File: config.mk
export PLATFORM = ihp-sg13g2
export DESIGN_NAME = cube_frame_buffer
export DESIGN_NICKNAME = d
export VERILOG_FILES = /design/src/rtl/cube_pkg.sv /design/src/rtl/cube_stall_detect.sv /design/src/rtl/cube_frame_buffer.sv
export SDC_FILE = /design/constraint.sdc
export NUM_CORES = 1
export LEC_CHECK = 0
export ABC_AREA = 1
export BUFFER_PORTS_ARGS = -buffer_cell sg13g2_buf_2
export CORE_ASPECT_RATIO = 0.9
export CORE_MARGIN = 20
export CORE_UTILIZATION = 55
export DETAILED_ROUTE_END_ITERATION = 7
export GPL_TIMING_DRIVEN = 1
export HOLD_SLACK_MARGIN = 0.08
export PLACE_DENSITY = 0.92
export SETUP_SLACK_MARGIN = 0.1
export SYNTH_ARGS = -nofsm -noshare
export SYNTH_HDL_FRONTEND = slang
export SYNTH_SLANG_ARGS = --single-unit
File: constraint.sdc
create_clock -name Clk -period 1.05 [get_ports Clk]
set_input_delay 0.105 -clock Clk [delete_from_list [all_inputs] [get_ports Clk]]
set_output_delay 0.105 -clock Clk [all_outputs]
set_load 0.005 [all_outputs]
File: src/rtl/cube_pkg.sv
// ----------------------------------------------------------------------------
// cube_pkg
//   Shared definitions for the 8x8x8 LED cube datapath: cube geometry, the
//   512-bit frame type, the frame-buffer state encoding and a cell-index
//   helper (bit index = z*64 + y*8 + x).
//   No ports; imported by the cube modules.
// ----------------------------------------------------------------------------
package cube_pkg;

    localparam int CUBE_DIM    = 8;
    localparam int CUBE_CELLS  = CUBE_DIM * CUBE_DIM * CUBE_DIM;
    localparam int ROW_CELLS   = CUBE_DIM;
    localparam int LAYER_CELLS = CUBE_DIM * CUBE_DIM;

    typedef logic [CUBE_CELLS-1:0] cube_frame_t;

    // The pending buffer is either empty or holds an undisplayed generation.
    typedef enum logic {
        FB_EMPTY = 1'b0,
        FB_FULL  = 1'b1
    } fb_state_t;

    function automatic int unsigned cell_index(input int unsigned x,
                                               input int unsigned y,
                                               input int unsigned z);
        return z * LAYER_CELLS + y * ROW_CELLS + x;
    endfunction

endpackage

File: src/rtl/cube_stall_detect.sv
// ----------------------------------------------------------------------------
// cube_stall_detect
//   Detects a cube that has stopped evolving. On every swap the incoming frame
//   is compared with the frame currently shown; consecutive equal swaps are
//   counted (saturating) and stalled is raised once STALL_GENS of them have
//   been seen in a row. A differing frame clears the count.
//
//   Ports:
//     clk         board clock
//     rst_n       asynchronous active-low reset
//     swap        high on the edge where the display buffer is reloaded
//     pend_frame  frame about to be displayed
//     disp_frame  frame currently displayed
//     stalled     registered stall flag
// ----------------------------------------------------------------------------
module cube_stall_detect #(
    parameter int CELLS      = 512,
    parameter int STALL_GENS = 4
) (
    input  logic             clk,
    input  logic             rst_n,
    input  logic             swap,
    input  logic [CELLS-1:0] pend_frame,
    input  logic [CELLS-1:0] disp_frame,
    output logic             stalled
);

    localparam int               CNT_W   = $clog2(STALL_GENS + 1);
    localparam logic [CNT_W-1:0] CNT_MAX = CNT_W'(STALL_GENS);

    logic [CNT_W-1:0] cnt;
    logic [CNT_W-1:0] cnt_next;

    // Count saturates at STALL_GENS, which is all the flag needs to see.
    always_comb begin
        cnt_next = cnt;
        if (pend_frame == disp_frame) begin
            if (cnt < CNT_MAX) begin
                cnt_next = cnt + 1'b1;
            end
        end else begin
            cnt_next = '0;
        end
    end

    // Flag is derived from the next count so it moves on the same swap edge.
    always_ff @(posedge clk or negedge rst_n) begin
        if (!rst_n) begin
            cnt     <= '0;
            stalled <= 1'b0;
        end else if (swap) begin
            cnt     <= cnt_next;
            stalled <= (cnt_next >= CNT_MAX);
        end
    end

endmodule

File: src/rtl/cube_frame_buffer.sv
// ----------------------------------------------------------------------------
// cube_frame_buffer
//   Double-buffered frame store between the Life simulator and the cube
//   scanner. A new generation is captured into a pending buffer on each rising
//   edge of the slow simulation clock and is copied to the display buffer only
//   when the scanner finishes a frame, so a frame is never torn.
//
//   Optional feature: define CUBE_FB_STALL_DETECT_EN to build the stall
//   detector (cube_stall_detect); otherwise Stalled is tied low.
//
//   Ports:
//     Clk        board clock, all state on posedge
//     Reset      asynchronous active-low reset
//     SlowClk    slow simulation clock level (already in the Clk domain)
//     Cells      current generation from the simulator
//     FrameDone  one-cycle pulse after the last layer of a scan frame
//     Freeze     blocks swaps while high; capture continues
//     DispCells  stable frame for the scanner
//     Swapped    one-cycle pulse in the cycle after a swap edge
//     Pending    pending buffer holds an undisplayed generation
//     Overrun    sticky: a pending generation was overwritten undisplayed
//     Stalled    cube has stopped changing (0 without the stall detector)
// ----------------------------------------------------------------------------
module cube_frame_buffer
    import cube_pkg::*;
#(
    parameter int CELLS      = CUBE_CELLS,
    parameter int STALL_GENS = 4
) (
    input  logic             Clk,
    input  logic             Reset,
    input  logic             SlowClk,
    input  logic [CELLS-1:0] Cells,
    input  logic             FrameDone,
    input  logic             Freeze,
    output logic [CELLS-1:0] DispCells,
    output logic             Swapped,
    output logic             Pending,
    output logic             Overrun,
    output logic             Stalled
);

    fb_state_t        state;
    logic             slow_q;
    logic [CELLS-1:0] pend_buf;
    logic             gen_rise;
    logic             do_swap;

    // SlowClk is a register output in this domain, so a single delay stage
    // is enough for a clean rising-edge detect.
    assign gen_rise = SlowClk & ~slow_q;
    assign do_swap  = FrameDone & (state == FB_FULL) & ~Freeze;
    assign Pending  = (state == FB_FULL);

    // Capture, swap and fill-state tracking. A generation arriving on the
    // same edge as a swap refills the buffer right away: the old contents go
    // to the display, so nothing is lost and no overrun is flagged.
    always_ff @(posedge Clk or negedge Reset) begin
        if (!Reset) begin
            state     <= FB_EMPTY;
            slow_q    <= 1'b0;
            pend_buf  <= '0;
            DispCells <= '0;
            Swapped   <= 1'b0;
            Overrun   <= 1'b0;
        end else begin
            slow_q  <= SlowClk;
            Swapped <= do_swap;
            if (gen_rise) begin
                pend_buf <= Cells;
            end
            if (do_swap) begin
                DispCells <= pend_buf;
            end
            case (state)
                FB_EMPTY: begin
                    if (gen_rise) begin
                        state <= FB_FULL;
                    end
                end
                FB_FULL: begin
                    if (do_swap && !gen_rise) begin
                        state <= FB_EMPTY;
                    end else if (gen_rise && !do_swap) begin
                        Overrun <= 1'b1;
                    end
                end
                default: state <= FB_EMPTY;
            endcase
        end
    end

`ifdef CUBE_FB_STALL_DETECT_EN
    // Compares the outgoing pending frame with the frame it replaces.
    cube_stall_detect #(
        .CELLS      (CELLS),
        .STALL_GENS (STALL_GENS)
    ) u_stall (
        .clk        (Clk),
        .rst_n      (Reset),
        .swap       (do_swap),
        .pend_frame (pend_buf),
        .disp_frame (DispCells),
        .stalled    (Stalled)
    );
`else
    // Folds to constant 0; the parameter is referenced so both builds share
    // the same parameter list without an unused-parameter warning.
    assign Stalled = 1'b0 && (STALL_GENS > 0);
`endif

endmodule

Word level (Yosys, flattened, before mapping)
Cells that the tools add are included.
W data, S select, Z words.

storage, ports and cells
  bits in registers = 1028
  bits of input ports = 517
  output and inout bits = 516
  word-level logic and storage cells = 21

cells by class
  mux-type cells = 3
  bitwise operators = 7
  reductions and logical operators = 5

operators by type and width
  cell                 count
  $not A1 Y1           4
  $and A1 B1 Y1        3
  $reduce_and A3 Y1    1
  $logic_and A1 B1 Y1  2
  $logic_not A1 Y1     2
  $mux W1              2
  $pmux W1 S2          1

Logic depth before layout (Yosys ltp)
Gate-level depths: netlist of the first run.

  depth in word-level cells = 6
  mapped depth = 7
  gate-level depth less buffers = 4

Worst setup path before layout of the first run
OpenSTA, ideal clock, no wires.

  path type = reg-to-reg
  from = register state (netlist: Pending)
  to = register DispCells[294]
  setup time = 0.118 ns
  arrival time = 0.717 ns
  required time = 0.932 ns
  path slack = 0.215 ns
  stages on the path, launching flop included = 7
  buffers on the path = 3
  clock period less this slack = 0.835 ns
  cells stage by stage = dfrbpq_1 -> nand3_1 -> buf_8 -> buf_16 -> buf_16 -> nand2_1 -> nand2_2

between the ends
  word-level cells in the longest chain between the ends = 2

RTL lines
  what                        line                     text
  start: declaration          cube_frame_buffer.sv:43  fb_state_t state;
  start signal: assignment    cube_frame_buffer.sv:60  state <= FB_EMPTY;
  start signal: assignment    cube_frame_buffer.sv:78  state <= FB_FULL;
  start signal: assignment    cube_frame_buffer.sv:83  state <= FB_EMPTY;
  $and A1 B1 Y1 (2 in a row)  cube_frame_buffer.sv:52  assign do_swap = FrameDone & (state == FB_FULL) & ~Freeze;
  end signal: assignment      cube_frame_buffer.sv:73  DispCells <= pend_buf;
  end: declaration            cube_frame_buffer.sv:36  output logic [CELLS-1:0] DispCells,

No other way between the ends.
A chain may end at the register's enable or synchronous reset.

Worst setup path after layout of the first run
  from = register slow_q
  to = register pend_buf[330]

between the ends
  word-level cells in the longest chain between the ends = 2

RTL lines
  what                      line                     text
  start: declaration        cube_frame_buffer.sv:44  logic slow_q;
  start signal: assignment  cube_frame_buffer.sv:67  slow_q <= SlowClk;
  $not A1 Y1                cube_frame_buffer.sv:51  assign gen_rise = SlowClk & ~slow_q;
  $and A1 B1 Y1             cube_frame_buffer.sv:51
  end signal: assignment    cube_frame_buffer.sv:70  pend_buf <= Cells;
  end: declaration          cube_frame_buffer.sv:45  logic [CELLS-1:0] pend_buf;

No other way between the ends.

==> summary.txt, run 1 <==
Status: finished with violations
Failing checks: max-fanout violations, negative setup slack
RSZ-0062 raised after global routing: yes
IO Count: 1033
Layout Nets: 7208
Die width: 451.2 um
Max Cap Violations: 0
Clock Root Buffer: buf_16
Rows: 97
Fillers: 3409
First-pass GRT wire length: 436.1 mm
Psw: 30.66 mW
Netlist cell types: 16
Via Count: 52.39k
Nature of the critical path endpoint: flop
Largest net degree at the start of global routing: 17
Largest cells by area after synthesis: dfrbpq_1 (60%), nand2_1 (13%), buf_16 (9.3%)
Initial antenna violation count: 2
DR iter-0 viols: 9500
Fmax: 0.7192 GHz
Seq pwr share: 0.525
Fin crit period: 1390 ps
Top FF cell, synth: dfrbpq_1
HPWL Detailed: 162.4 mm
GRT Overall Usage: 0.2146
Leakage: 3575 nW
Worst hold path class: primary input to async pin
Worst skew pair latency: 420 ps
Cell Area, Synth: 0.08369 mm^2
Area grow syn2layout: 47.06%
Synth Register Bits: 1028
Setup violators final: 588
Syn Inst Count: 4344
Top cell type's share of synthesized area: 0.6017
Place WS: -236.0 ps
Metal4 routed WL: 90.75 mm
Setup Skew: 26.48 ps
IO buf count: 1031
Syn_area_per_cell: 19.27 um^2
Tap cells: 0
Seq/Total Area, Yosys: 0.6017
Max Buffers Root-to-Sink: 4
Final hold vios: 0
Power density over cell area: 1023 mW/mm^2
TritonCTS clock tree: built
TritonCTS buffer count: 178
CP arrival: 1580 ps
Metal2 wire length: 152.5 mm
WL per Instance: 57.06 um
WL Metal3: 132.3 mm
Share of cells above drive strength 1: 0.4381
H-Tree Depth: 5
Die extent in y: 410.1 um
Initial core utilization: 0.5555
Relative slew slack: 0.8442
Drt drc: 0
Final wirelength: 381.9 mm
Slew Viols, Final: 0
Category of the most critical setup path: flop to flop
Final Cycle Share: 1.324
Core box area: 0.1507 mm^2
First-pass DRT Iterations: 5
Worst hold margin: 195.2 ps
Post-route setup slack: -340.4 ps
Critical path launch point type: flop
Synth warn: 1
CP Max Fanout: 7
Clock sinks: 1028
Syn_nets: 4861
Routability Congestion: 0.6378
Worst VDD drop: 19440 uV
Gate power share: 0.157
Number of global-route vias before repair: 45.20k
Die footprint: 0.1850 mm^2
Routed vias/inst: 7.826
Post-synth top cells: nand2_1 (1450), dfrbpq_1 (1028), nand2_2 (601)
Pint: 95.28 mW
Cell taking the most area after synthesis: dfrbpq_1
Pins over their fanout limit: 1
Sw Ratio: 0.2435
Least-Margin Pin Slew: 390.6 ps
Clock power share: 0.318
Post-route ant nets: 0
Critical Path RT: 1240 ps
Count leader, synth: nand2_1
Clock transition at the registers of the reported paths: 30 ps
Global route overflow: 0
-- routing by layer --
layer   vias to the layer above  share of wire  GRT usage
Metal4                      813           0.24    0.09307
Metal2                    24837           0.40     0.5275
Metal1                    18707              -          -
Metal3                     8029           0.35     0.2701
Metal5                        -          0.017   0.004061
-- logic make-up (layout without fill, tap and decap cells) --
kind of cell / count (synthesis) / after routing / synth area share
AO/OA/AOI/OAI: 513 / 513 / 0.05561
buffers and inverters: 747 / 3095 / 0.1381
flip-flops: 1028 / 1028 / 0.6017
other: 1 / 3 / 0.00008672
AND/OR/NAND/NOR: 2055 / 2055 / 0.2044
-- cell type report --
cell class                 instances  area, um^2  share of cell area
timing repair buffer            2398       38110              0.3096
multi-input combinational       2568       23620              0.1919
clock inverter                     1       5.443          0.00004422
clock buffer                     180        8143             0.06616
antenna                            2       10.89          0.00008845
sequential                      1028       50360              0.4092
inverter                         516        2820             0.02291
tie                                1       7.258          0.00005897
-- placed cells by master (no fill, tap or decap), drive strengths merged --
cell,count
buf,2062
nor2,1
dfrbpq,1028
tielo,1
o21ai,512
a21oi,1
nand2,2051
nand2b,2
inv,517
antennanp,2
nand3,1
dlygate4sd3,516
-- critical path, cell delays in order (launching register included) --
cell and delay [ps]:
dfrbpq_1 160, nand2b_2 160, buf_16 130, buf_16 90
buf_16 70, buf_8 70, buf_16 80, buf_1 80
o21ai_1 320
-- final timing paths --
check | endpoint | from | slack (ps) | cells past startpoint
worst min-delay path | DispCells[63]$_DFFE_PN0P_ | Reset | 200 | 3
worst max register to register | pend_buf[330]$_DFFE_PN0P_ | slow_q$_DFF_PN0_ | -340 | 8
worst min register to register | DispCells[185]$_DFFE_PN0P_ | pend_buf[185]$_DFFE_PN0P_ | 290 | 2
min in group Clk | pend_buf[147]$_DFFE_PN0P_ | SlowClk | 240 | 6
max in group asynchronous | DispCells[457]$_DFFE_PN0P_ | Reset | 180 | 6
worst max-delay path | pend_buf[330]$_DFFE_PN0P_ | slow_q$_DFF_PN0_ | -340 | 8
-- power groups by stage --
stage / clock (mW) / combinational (mW) / sequential [mW]
after floorplan: 0 / 6.03 / 63.5
after CTS: 37.4 / 15.1 / 64.5
after detailed placement: 0 / 12.1 / 64.4
after global routing: 40.5 / 20.2 / 66.1
after global placement: 0 / 11.3 / 64.2
final: 40.0 / 19.8 / 66.1
-- registers in the layout, indices dropped and copies added, names as in the netlist --
name       count
DispCells    512
Pending        1
pend_buf     512
slow_q         1
Swapped        1
Overrun        1
-- through the flow --
step                      area (um^2)  total power [mW]  instances  setup TNS [ps]  utilization
after floorplan                 83690             69.50       4344               0            -
after global placement          92040             75.49       5801           -2899       0.6110
after detailed placement        92120             76.46       5812          -25340       0.6115
after CTS                      114200             117.0       6560          -13290       0.7578
after global routing           123100             126.8       6694          -86880       0.8170
final                          123100             125.9       6694          -29150       0.8170
-- timing repair --
item	4_1_cts	5_1_grt
setup buffers	52	132
cloned	0	0
gates resized for setup	641	823
pin swaps	62	153
setup endpoints to repair	988	1088
endpoints found under the hold margin	518	1
hold buffers	515	1
Power figures use the tool's default switching activity.
==> run 2: changes to the inputs <==
- PLACE_DENSITY: 0.92 -> 0.85
==> run 2 against run 1 <==
Net effect: the run still ends with max-fanout violations, negative setup slack unresolved; non-clock buffer count decreased by 103; flip-flop and latch count unchanged; clock power decreased by 1%; first-iteration DRC count decreased by 29%; sequential power decreased by 0.6%; utilization decreased by 4.2 points; die area unchanged; critical endpoint is now pend_buf[509]$_DFFE_PN0P_; highest routed layer unchanged.
==> summary.txt, run 2 (synthesized netlist as in run 1, its figures left out) <==
TritonCTS buffer count: 178
Worst skew pair latency: 420 ps
Placed cells: 5812
Setup Skew: 22.44 ps
IO Count: 1033
Area after DPL: 0.09183 mm^2
Tap cells: 0
Reg2reg path depth: 7
Drt drc: 0
First-pass DRT Iterations: 7
Worst hold margin: 166.3 ps
Failing checks: max-fanout violations, negative setup slack
IO buf count: 1031
Fillers: 4219
Worst hold path class: primary input to async pin
Max Cap Violations: 0
GRT Overall Usage: 0.1957
Leakage: 3716 nW
Category of the most critical setup path: flop to flop
Post-route ant nets: 0
Least-Margin Pin Slew: 332.2 ps
Worst VDD drop: 60780 uV
Layout Nets: 7105
Initial antenna violation count: 2
TritonCTS clock tree: built
Metal4 routed WL: 72.53 mm
Clock sinks: 1028
Core box area: 0.1507 mm^2
Power, Total: 122.8 mW
Die width: 451.2 um
Fmax: 0.8185 GHz
Routed vias/inst: 7.436
RSZ-0062 raised after global routing: yes
Setup violators final: 735
Post-route setup slack: -171.8 ps
H-Tree Depth: 5
Final hold vios: 0
Commonest non-fill, non-tap cell in the layout: buf_2
Final wirelength: 337.3 mm
Power density over cell area: 1052 mW/mm^2
Place WS: -456.9 ps
WL Metal3: 116.4 mm
Critical Path RT: 1290 ps
Routability Congestion: 0.6289
First-pass GRT wire length: 402.4 mm
Highest-count cells in the layout ignoring fill and taps: buf_2 (1177), nand2_2 (1033), dfrbpq_1 (1027), nand2_1 (1018), dlygate4sd3_1 (518)
Core Util, Final: 0.7753
Max Buffers Root-to-Sink: 4
R2R setup slack: -170 ps
Number of global-route vias before repair: 43.10k
Global route overflow: 0
Status: finished with violations
Critical path launch point type: flop
Slew Viols, Final: 0
Clock transition at the registers of the reported paths: 30 ps
Share of cells above drive strength 1: 0.4161
CP Max Fanout: 8
Critical Path Source: slow_q$_DFF_PN0_
Final Cycle Share: 1.164
Largest net degree at the start of global routing: 17
Area grow syn2layout: 39.55%
Fin area: 0.1168 mm^2
Final TNS setup: -37910 ps
Die extent in y: 410.1 um
DR iter-0 viols: 6754
Relative slew slack: 0.8675
Metal2 wire length: 144.6 mm
Nature of the critical path endpoint: flop
Worst r2r dst: pend_buf[509]$_DFFE_PN0P_
Rows: 97
CP arrival: 1460 ps
Worst R2R Start: slow_q$_DFF_PN0_
Pins over their fanout limit: 1
Via Count: 49.00k
HPWL Detailed: 151.7 mm
Die footprint: 0.1850 mm^2
Initial core utilization: 0.5555
WL per Instance: 51.19 um
Clock Root Buffer: buf_16
Top Registers: DispCells x512, pend_buf x512
Fin cells: 6590
Fin crit period: 1222 ps
## run 2: worst max-delay path: stages (launching register included)
cell      delay [ps]
dfrbpq_1         170
nand2b_2         130
buf_8            120
buf_16            80
buf_4            110
buf_2            150
nand2_1          160
o21ai_1          130
## run 2: repair_timing
action / CTS / global route
cloned: 0 / 0
hold buffers: 518 / 0
gates resized for setup: 544 / 468
pin swaps: 71 / 133
endpoints found under the setup margin: 941 / 1156
setup buffers: 25 / 55
hold endpoints to repair: 519 / 0
## run 2: report_power, final
group          switching, mW  total, mW  internal (mW)
Combinational           9.53       17.7           8.18
Sequential              4.48       65.7           61.2
Clock                   14.6       39.5           24.9
## run 2: routing by layer
layer | global-route usage | vias to the layer above | share of wire
Metal5 | 0.001171 | - | 0.011
Metal4 | 0.06302 | 398 | 0.22
Metal3 | 0.2491 | 6507 | 0.35
Metal2 | 0.5027 | 23591 | 0.43
Metal1 | - | 18507 | -
## run 2: layout make-up
class	instances	area, um^2	share of cell area
Sequential cell	1028	50360	0.4312
Clock inverter	1	10.89	0.00009321
Tie cell	1	7.258	0.00006214
Antenna cell	2	10.89	0.00009321
Clock buffer	179	8119	0.06952
Inverter	516	2814	0.02409
Multi-Input combinational cell	2568	23330	0.1998
Timing Repair Buffer	2295	32140	0.2752
## run 2: worst max-delay path by stage
stage,endpoint,depth (start not counted)
after CTS,DispCells[309]$_DFFE_PN0P_,9
final,pend_buf[509]$_DFFE_PN0P_,7
after global routing,pend_buf[214]$_DFFE_PN0P_,8
after floorplan,DispCells[294]$_DFFE_PN0P_,6
after global placement,DispCells[124]$_DFFE_PN0P_,9
after detailed placement,DispCells[156]$_DFFE_PN0P_,9
==> run 3: changes to the inputs <==
- REMOVE_ABC_BUFFERS: default -> 1
==> run 3 against run 2 <==
Net effect: the flow still finishes with violations (max-fanout violations, negative setup slack); cell count shrank 0.20%; critical path depth grew 1; clock skew grew 9.0 ps; global-route usage shrank 0.15 points; power shrank 0.18%; clock-buffer cell count grew 1; sequential share of layout area is essentially flat; utilization is essentially flat; maximum frequency grew 1.3%; register-to-register slack gained 20 ps; sequential power is essentially flat; flip-flop and latch count is the same; largest power group unchanged.
==> summary.txt, run 3 (synthesized netlist as in run 1, its figures left out) <==
WL per Instance: 50.62 um
Initial antenna violation count: 0
IO Count: 1033
CP Max Fanout: 8
Die footprint: 0.1850 mm^2
IO buf count: 1031
Commonest non-fill, non-tap cell in the layout: buf_2
Number of global-route vias before repair: 43.20k
DR iter-0 viols: 7508
Final Cycle Share: 1.149
Register Area: 0.05036 mm^2
H-Tree Depth: 5
First-pass GRT wire length: 399.9 mm
CP peak stage delay: 180 ps
Routability Congestion: 0.6289
Critical path launch point type: flop
Critical Path RT: 1290 ps
WL Metal3: 116.7 mm
Slew Viols, Final: 0
RSZ-0062 raised after global routing: yes
Cell family with most CP delay: buffers and inverters
Antenna Cells: 0
Placed cells: 5810
Fmax: 0.8291 GHz
Crit path max-delay cell type: o21ai_1
Fin area: 0.1168 mm^2
Metal4 routed WL: 67.26 mm
Clock sinks: 1028
Worst VDD drop: 25150 uV
Layout Nets: 7093
Clock transition at the registers of the reported paths: 30 ps
Power density over cell area: 1049 mW/mm^2
CP Cell Sequence: nand2b_2, buf_8, buf_16, buf_16, buf_2, buf_16, buf_16, o21ai_1
Final TNS setup: -16920 ps
Highest-count cells in the layout ignoring fill and taps: buf_2 (1155), nand2_1 (1042), dfrbpq_1 (1027), nand2_2 (1009)
Area of the multi-input gates: 0.02324 mm^2
Routed vias/inst: 7.427
Post-route setup slack: -156.1 ps
Drt drc: 0
GRT Overall Usage: 0.1942
Worst path most repeated cell: buf_16
Setup violators final: 491
Fin crit period: 1206 ps
Area after DPL: 0.09188 mm^2
Tap cells: 0
Initial core utilization: 0.5555
CP arrival: 1450 ps
Relative slew slack: 0.8522
Worst hold path class: primary input to async pin
TritonCTS buffer count: 178
Final wirelength: 332.9 mm
First-pass DRT Iterations: 5
Fin cells: 6577
Category of the most critical setup path: flop to flop
Max Cap Violations: 0
Pins over their fanout limit: 1
Core box area: 0.1507 mm^2
HPWL Detailed: 150.2 mm
Die width: 451.2 um
Global route overflow: 0
Failing checks: max-fanout violations, negative setup slack
Least-Margin Pin Slew: 370.7 ps
Bufs and invs on worst path: 6
Rows: 97
Largest net degree at the start of global routing: 17
Fillers: 4185
Top Registers: DispCells x512, pend_buf x512
Via Count: 48.85k
Leakage: 3722 nW
Power, Total: 122.6 mW
Die extent in y: 410.1 um
Worst skew pair latency: 430 ps
Max Buffers Root-to-Sink: 4
Core Util, Final: 0.7756
Area grow syn2layout: 39.61%
Metal2 wire length: 145.0 mm
Nature of the critical path endpoint: flop
Clock Root Buffer: buf_16
Post-route ant nets: 0
Setup Skew: 31.44 ps
Share of cells above drive strength 1: 0.4160
Status: finished with violations
Final hold vios: 0
TritonCTS clock tree: built
## run 3: cell count changes in the layout (fill, tap and decap cells not counted), sizes merged
| cell | previous run | this run |
|---|---|---|
| antennanp | 2 | 0 |
| buf | 1956 | 1948 |
| dlygate4sd3 | 518 | 515 |
## run 3: metal layers
metal	GRT usage	vias up	part of all wire
Metal5	0.001116	-	0.012
Metal4	0.06028	460	0.20
Metal3	0.2501	6474	0.35
Metal2	0.4977	23422	0.44
Metal1	-	18493	-
## run 3: final timing paths
check                                         from                         to  slack [ps]  cells past startpoint
setup reg to reg                  slow_q$_DFF_PN0_  pend_buf[307]$_DFFE_PN0P_        -160                      8
min in group Clk                           SlowClk           slow_q$_DFF_PN0_         210                      2
hold reg to reg            pend_buf[5]$_DFFE_PN0P_   DispCells[5]$_DFFE_PN0P_         280                      2
max in group asynchronous                    Reset  pend_buf[129]$_DFFE_PN0P_         110                      7
hold / removal                               Reset  DispCells[96]$_DFFE_PN0P_         200                      2
setup / recovery                  slow_q$_DFF_PN0_  pend_buf[307]$_DFFE_PN0P_        -160                      8
## run 3: where the power goes
part | switching, mW | internal (mW)
Sequential | 4.46 | 61.2
Combinational | 9.33 | 8.17
Clock | 14.5 | 24.9
Total | 28.3 | 94.3
## run 3: repair_timing
action / in CTS / in global routing
hold endpoints to repair: 515 / 0
setup buffers: 17 / 54
hold buffers: 515 / 0
pin swaps: 33 / 122
setup endpoints to repair: 925 / 1136
gates resized for setup: 416 / 600
## run 3: per-stage QoR
step                      hold slack (ps)  setup slack, ps
after floorplan                     137.2            -9920
after global placement              218.7           -88.47
after detailed placement            219.9           -417.8
after CTS                           83.58           -25.47
after global routing                97.20           -211.1
final                               204.5           -156.1
## run 3: worst reg2reg max path: stages (launching register included)
cell	delay [ps]
dfrbpq_1	160
nand2b_2	130
buf_8	130
buf_16	100
buf_16	80
buf_2	100
buf_16	90
buf_16	80
o21ai_1	180
## run 3: area by class of cell
cell class / instances / area share
repair buffers: 2283 / 0.2761
multi-input cells: 2568 / 0.1989
flip-flops and latches: 1028 / 0.4310
inverters: 516 / 0.02410
tie cells: 1 / 0.00006211
clock inverters: 1 / 0.00004659
clock buffers: 180 / 0.06969
